===== config.mk =====
export PLATFORM = ihp-sg13g2
export DESIGN_NAME = multicycle_controller
export DESIGN_NICKNAME = d
export VERILOG_FILES = /design/src/rtl/multicycle_controller.sv
export SDC_FILE = /design/constraint.sdc
export NUM_CORES = 1
export LEC_CHECK = 0
export BUFFER_PORTS_ARGS = -buffer_cell sg13g2_buf_2
export CAP_MARGIN = 40
export CORE_MARGIN = 25
export CORE_UTILIZATION = 35
export DETAILED_ROUTE_END_ITERATION = 16
export SLEW_MARGIN = 20
export SYNTH_ARGS = -nofsm -noshare
export SYNTH_HDL_FRONTEND = slang
export SYNTH_SLANG_ARGS = --single-unit

===== constraint.sdc =====
create_clock -name clk -period 1.31 [get_ports clk]
set_input_delay 0.262 -clock clk [delete_from_list [all_inputs] [get_ports clk]]
set_output_delay 0.262 -clock clk [all_outputs]
set_load 0.03 [all_outputs]

===== src/rtl/multicycle_controller.sv =====
// Multicycle RV32I main control FSM driving datapath muxes, ALU op and memory strobes.
// Latency: R/I/store 4 cycles, load 5, BEQ 3 with zero wait states; each wait state adds one.
// Backpressure: holds FETCH/MEM_RD/MEM_WR until mem_ready, traps after MEM_TIMEOUT idle cycles.
module multicycle_controller #(
    parameter int MEM_TIMEOUT = 16,
    parameter int CNT_W       = 5
) (
    input  logic       clk,
    input  logic       rst,
    input  logic [6:0] opcode,
    input  logic       mem_ready,
    input  logic       alu_zero,
    output logic       i_mem_req,
    output logic       d_mem_read,
    output logic       d_mem_write,
    output logic       ir_write,
    output logic       pc_write,
    output logic       pc_src,
    output logic [1:0] alu_src_a,
    output logic [1:0] alu_src_b,
    output logic [1:0] alu_op,
    output logic       mem_to_reg,
    output logic       reg_write,
    output logic       illegal_op,
    output logic       mem_fault,
    output logic [3:0] state
);

    typedef enum logic [3:0] {
        FETCH    = 4'd0,
        DECODE   = 4'd1,
        EXEC_R   = 4'd2,
        EXEC_I   = 4'd3,
        MEM_ADDR = 4'd4,
        MEM_RD   = 4'd5,
        MEM_WR   = 4'd6,
        WB_MEM   = 4'd7,
        WB_ALU   = 4'd8,
        BRANCH   = 4'd9,
        TRAP     = 4'd10
    } state_t;

    localparam logic [6:0] OP_R     = 7'b0110011;
    localparam logic [6:0] OP_I     = 7'b0010011;
    localparam logic [6:0] OP_LOAD  = 7'b0000011;
    localparam logic [6:0] OP_STORE = 7'b0100011;
    localparam logic [6:0] OP_BEQ   = 7'b1100011;
    localparam logic [CNT_W-1:0] CNT_LAST = CNT_W'(MEM_TIMEOUT - 1);

    state_t           cur, nxt;
    logic [CNT_W-1:0] cnt, cnt_nxt;
    logic             ill_r, flt_r;
    logic             set_ill, set_flt;
    logic             waiting, timeout;

    always_ff @(posedge clk) begin
        if (rst) begin
            cur   <= FETCH;
            cnt   <= '0;
            ill_r <= 1'b0;
            flt_r <= 1'b0;
        end else begin
            cur <= nxt;
            cnt <= cnt_nxt;
            if (set_ill) ill_r <= 1'b1;
            if (set_flt) flt_r <= 1'b1;
        end
    end

    always_comb begin
        nxt         = cur;
        set_ill     = 1'b0;
        set_flt     = 1'b0;
        i_mem_req   = 1'b0;
        d_mem_read  = 1'b0;
        d_mem_write = 1'b0;
        ir_write    = 1'b0;
        pc_write    = 1'b0;
        pc_src      = 1'b0;
        alu_src_a   = 2'd0;
        alu_src_b   = 2'd0;
        alu_op      = 2'b00;
        mem_to_reg  = 1'b0;
        reg_write   = 1'b0;
        waiting     = (cur == FETCH) || (cur == MEM_RD) || (cur == MEM_WR);
        // a completing handshake on the last allowed cycle beats the timeout
        timeout     = waiting && !mem_ready && (cnt == CNT_LAST);

        case (cur)
            FETCH: begin
                i_mem_req = 1'b1;
                alu_src_b = 2'd1;
                alu_op    = 2'b01;
                if (mem_ready) begin
                    ir_write = 1'b1;
                    pc_write = 1'b1;
                    nxt      = DECODE;
                end else if (timeout) begin
                    nxt     = TRAP;
                    set_flt = 1'b1;
                end
            end
            DECODE: begin
                alu_src_a = 2'd2;
                alu_src_b = 2'd2;
                alu_op    = 2'b01;
                case (opcode)
                    OP_R:              nxt = EXEC_R;
                    OP_I:              nxt = EXEC_I;
                    OP_LOAD, OP_STORE: nxt = MEM_ADDR;
                    OP_BEQ:            nxt = BRANCH;
                    default: begin
                        nxt     = TRAP;
                        set_ill = 1'b1;
                    end
                endcase
            end
            EXEC_R: begin
                alu_src_a = 2'd1;
                alu_src_b = 2'd0;
                alu_op    = 2'b10;
                nxt       = WB_ALU;
            end
            EXEC_I: begin
                alu_src_a = 2'd1;
                alu_src_b = 2'd2;
                alu_op    = 2'b00;
                nxt       = WB_ALU;
            end
            MEM_ADDR: begin
                alu_src_a = 2'd1;
                alu_src_b = 2'd2;
                alu_op    = 2'b01;
                nxt       = (opcode == OP_LOAD) ? MEM_RD : MEM_WR;
            end
            MEM_RD: begin
                d_mem_read = 1'b1;
                if (mem_ready) begin
                    nxt = WB_MEM;
                end else if (timeout) begin
                    nxt     = TRAP;
                    set_flt = 1'b1;
                end
            end
            MEM_WR: begin
                d_mem_write = 1'b1;
                if (mem_ready) begin
                    nxt = FETCH;
                end else if (timeout) begin
                    nxt     = TRAP;
                    set_flt = 1'b1;
                end
            end
            WB_MEM: begin
                reg_write  = 1'b1;
                mem_to_reg = 1'b1;
                nxt        = FETCH;
            end
            WB_ALU: begin
                reg_write = 1'b1;
                nxt       = FETCH;
            end
            BRANCH: begin
                alu_src_a = 2'd1;
                alu_src_b = 2'd0;
                alu_op    = 2'b11;
                pc_src    = 1'b1;
                pc_write  = alu_zero;
                nxt       = FETCH;
            end
            TRAP:    nxt = TRAP;
            default: nxt = TRAP;
        endcase

        if (nxt != cur)
            cnt_nxt = '0;
        else if (waiting && !mem_ready)
            cnt_nxt = cnt + CNT_W'(1);
        else
            cnt_nxt = cnt;

        // strobes stay quiet while reset is held, even with mem_ready high in FETCH
        if (rst) begin
            i_mem_req   = 1'b0;
            d_mem_read  = 1'b0;
            d_mem_write = 1'b0;
            ir_write    = 1'b0;
            pc_write    = 1'b0;
            pc_src      = 1'b0;
            alu_src_a   = 2'd0;
            alu_src_b   = 2'd0;
            alu_op      = 2'b00;
            mem_to_reg  = 1'b0;
            reg_write   = 1'b0;
        end
    end

    assign illegal_op = ill_r;
    assign mem_fault  = flt_r;
    assign state      = cur;

endmodule


==> results_dict.tcl <==
set metrics [dict create \
    status "completed" \
    syn_avg_cell_area_um2 13.1 \
    tritoncts "built" \
    skew_ns 0.00257 \
    synth_top_area_cell "dfrbpq_1" \
    post_dp_cell_area_um2 2420 \
    grt-ovfl-total 0 \
    fanout_violations 0 \
    reg2reg_to "cnt[2]" \
    metal2_usage 0.125 \
    post-place-ws_ns -0.00830 \
    die_x_um 125 \
    hold_violations 0 \
    cts_buffer_depth 2 \
    critPathCaptureType "primary output" \
    fin_total_pwr_mw 1.31 \
    p_per_area_nw_per_um2 461 \
    final_cell_mix "buf_1, buf_2, nor2_1, nor3_1, tiehi" \
    fin_cells 241 \
    antenna_found_initial 0 \
    dp_hpwl_um 4220 \
    grt_pass1_wl_um 8180 \
    setup_violations 0 \
    place.gp.congestion 0.539 \
    hp-class "flop to flop" \
    grt_most_used_layer "Metal2" \
    use_metal3 0.0627 \
    die_h_um 125 \
    r2r_setup_slack_ns 0.006 \
    vias 1401 \
    vias_per_cell 5.81 \
    fin_ws_ns 0.00561 \
    cts_buffers 3 \
    post-route-period-util 0.996 \
    hold_start "mem_fault" \
    worst_setup_path_start_kind "flop" \
    dp_cells 212 \
    period_needed_ns 1.30 \
    clock-root-buffer "buf_4" \
    nFillCells 324 \
    syn_inst 152 \
    core_area_um2 5380 \
    worstHoldEndpoint "mem_fault" \
    peakVddDrop_mv 2.88 \
    boundaryPins 31 \
    drt-pass1-iter-count 4 \
    synth_warnings 1 \
    multi_input_area_um2 1340 \
    dominantRegCellSynth "dfrbpq_1" \
    holdPathStages 2 \
    clock_sinks 11 \
    p_leak_nw 174 \
    path_clk_slew_ns 0.04 \
    grt_pass1_vias 1286 \
    critPathMaxFanout 8 \
    h-tree-depth 1 \
    synthesis.area_um2 1990 \
    io_buffers 30 \
    totalWireLength_um 5510 \
    ys_ff_latch 11 \
    final_common_cell "buf_1" \
    syn_to_final_growth_pct 42.6 \
    ys_seq_area_frac 0.271 \
    cp.required_ns 1.05 \
    fmax_mhz 767 \
    r2r_start "state[2]" \
    dieArea_um2 15700 \
    drt_iter0_drc 111 \
    grtUsagemetal4 0 \
    grt_util_all_layers 0.0451 \
    grt_max_degree 9 \
    ff_latch_area_um2 546 \
    ys_types 35 \
    drv_slew 0 \
    drive_above_1_share 0.324 \
    synthTopCellsByArea "dfrbpq_1, nor3_1, buf_8" \
    routedWlPerCell_um 22.9 \
    num_antenna_cells 0 \
    finalCoreUtilization 0.527 \
    tightest_slew_ns 0.209 \
    drc 0 \
    fin_area_um2 2830 \
    rsz0062_at_grt "true" \
    drv_cap 0 \
    clk_latency_ns 0.17 \
    r2r_cells 6 \
    relSlewSlack 0.917 \
    drtAntennaViolNets 0 \
    rows 19 \
    layout.nets 253 \
    synth_top_area_share 0.271 \
    tapCellCount 0 \
    critPathKind "flop to primary output" \
    crit_arrival_ns 1.04 \
    initial_core_util 0.369 \
]
## worst max-delay path, cell delays in order, from the launching register on
cell and delay, ns:
dfrbpq_2 0.26, inv_2 0.06, buf_2 0.10, nor4_2 0.19, a21o_2 0.16, buf_4 0.11
## Yosys cell counts (2+ instances only)
| cell type | n |
|---|---|
| o21ai_1 | 5 |
| a221oi_1 | 3 |
| xnor2_1 | 2 |
| nor4_1 | 4 |
| a21o_1 | 5 |
| nand3_1 | 9 |
| dfrbpq_1 | 11 |
| nand2b_1 | 7 |
| nor2_1 | 17 |
| xor2_1 | 4 |
| nor3_1 | 21 |
| nand2_1 | 5 |
| nor2_2 | 2 |
| nand4_1 | 2 |
| buf_8 | 6 |
| nor2b_1 | 8 |
| or2_1 | 3 |
| buf_1 | 4 |
| inv_1 | 4 |
| a22oi_1 | 3 |
| a21oi_1 | 12 |
| and3_1 | 2 |
## how the worst max path moves through the flow
| stage | start | end |
|---|---|---|
| floorplan | state[1] | pc_write |
| global placement | state[0] | cnt[2] |
| detailed placement | opcode[2] | cnt[1] |
| CTS | state[0] | reg_write |
| global route | state[2] | cnt[2] |
| finish | state[0] | pc_write |
## stage by stage
step / hold slack [ns] / setup TNS, ns
2_1_floorplan: 0.310 / -0.114
3_3_place_gp: 0.276 / 0
3_5_place_dp: 0.279 / -0.0113
4_1_cts: 0.291 / -0.00664
5_1_grt: 0.315 / -0.499
6_report: 0.288 / 0
## cells by family (layout without fill, tap and decap cells)
family / after synthesis / in the layout / share of synthesized area
simple gates: 88 / 88 / 0.410
xor+xnor: 6 / 6 / 0.0438
compound gates: 28 / 28 / 0.148
mux: 1 / 1 / 0.00913
other cells: 1 / 11 / 0.00365
flops: 11 / 11 / 0.271
buf+inv: 17 / 96 / 0.114
## sequential cells by signal, summed over array words and instances (netlist names)
register / count
state: 4
cnt: 5
mem_fault: 1
illegal_op: 1
## per-layer routing
layer / wire length, um / up-vias
Metal5: 0 / -
Metal4: 413 / 0
Metal3: 2100 / 75
Metal2: 3000 / 611
Metal1: - / 715
## final cells by class
class | instances | share of cell area
inverter | 5 | 0.0122
tie | 11 | 0.0282
clock buffer | 3 | 0.0154
multi-input combinational | 123 | 0.474
sequential | 11 | 0.193
clock inverter | 1 | 0.00192
timing repair buffer | 87 | 0.276
## where the power goes
| part | internal, mW | switching (mW) |
|---|---|---|
| clock | 0.0865 | 0.0726 |
| combinational | 0.280 | 0.348 |
| sequential | 0.495 | 0.0237 |
| total | 0.861 | 0.445 |
## repair_timing
action / in CTS / in global routing
hold buffers: 0 / 0
endpoints found under the setup margin: 4 / 15
setup buffers: 4 / 21
pin swaps: 2 / 16
resized for setup: 6 / 25
(Power assumes the default switching activity.)
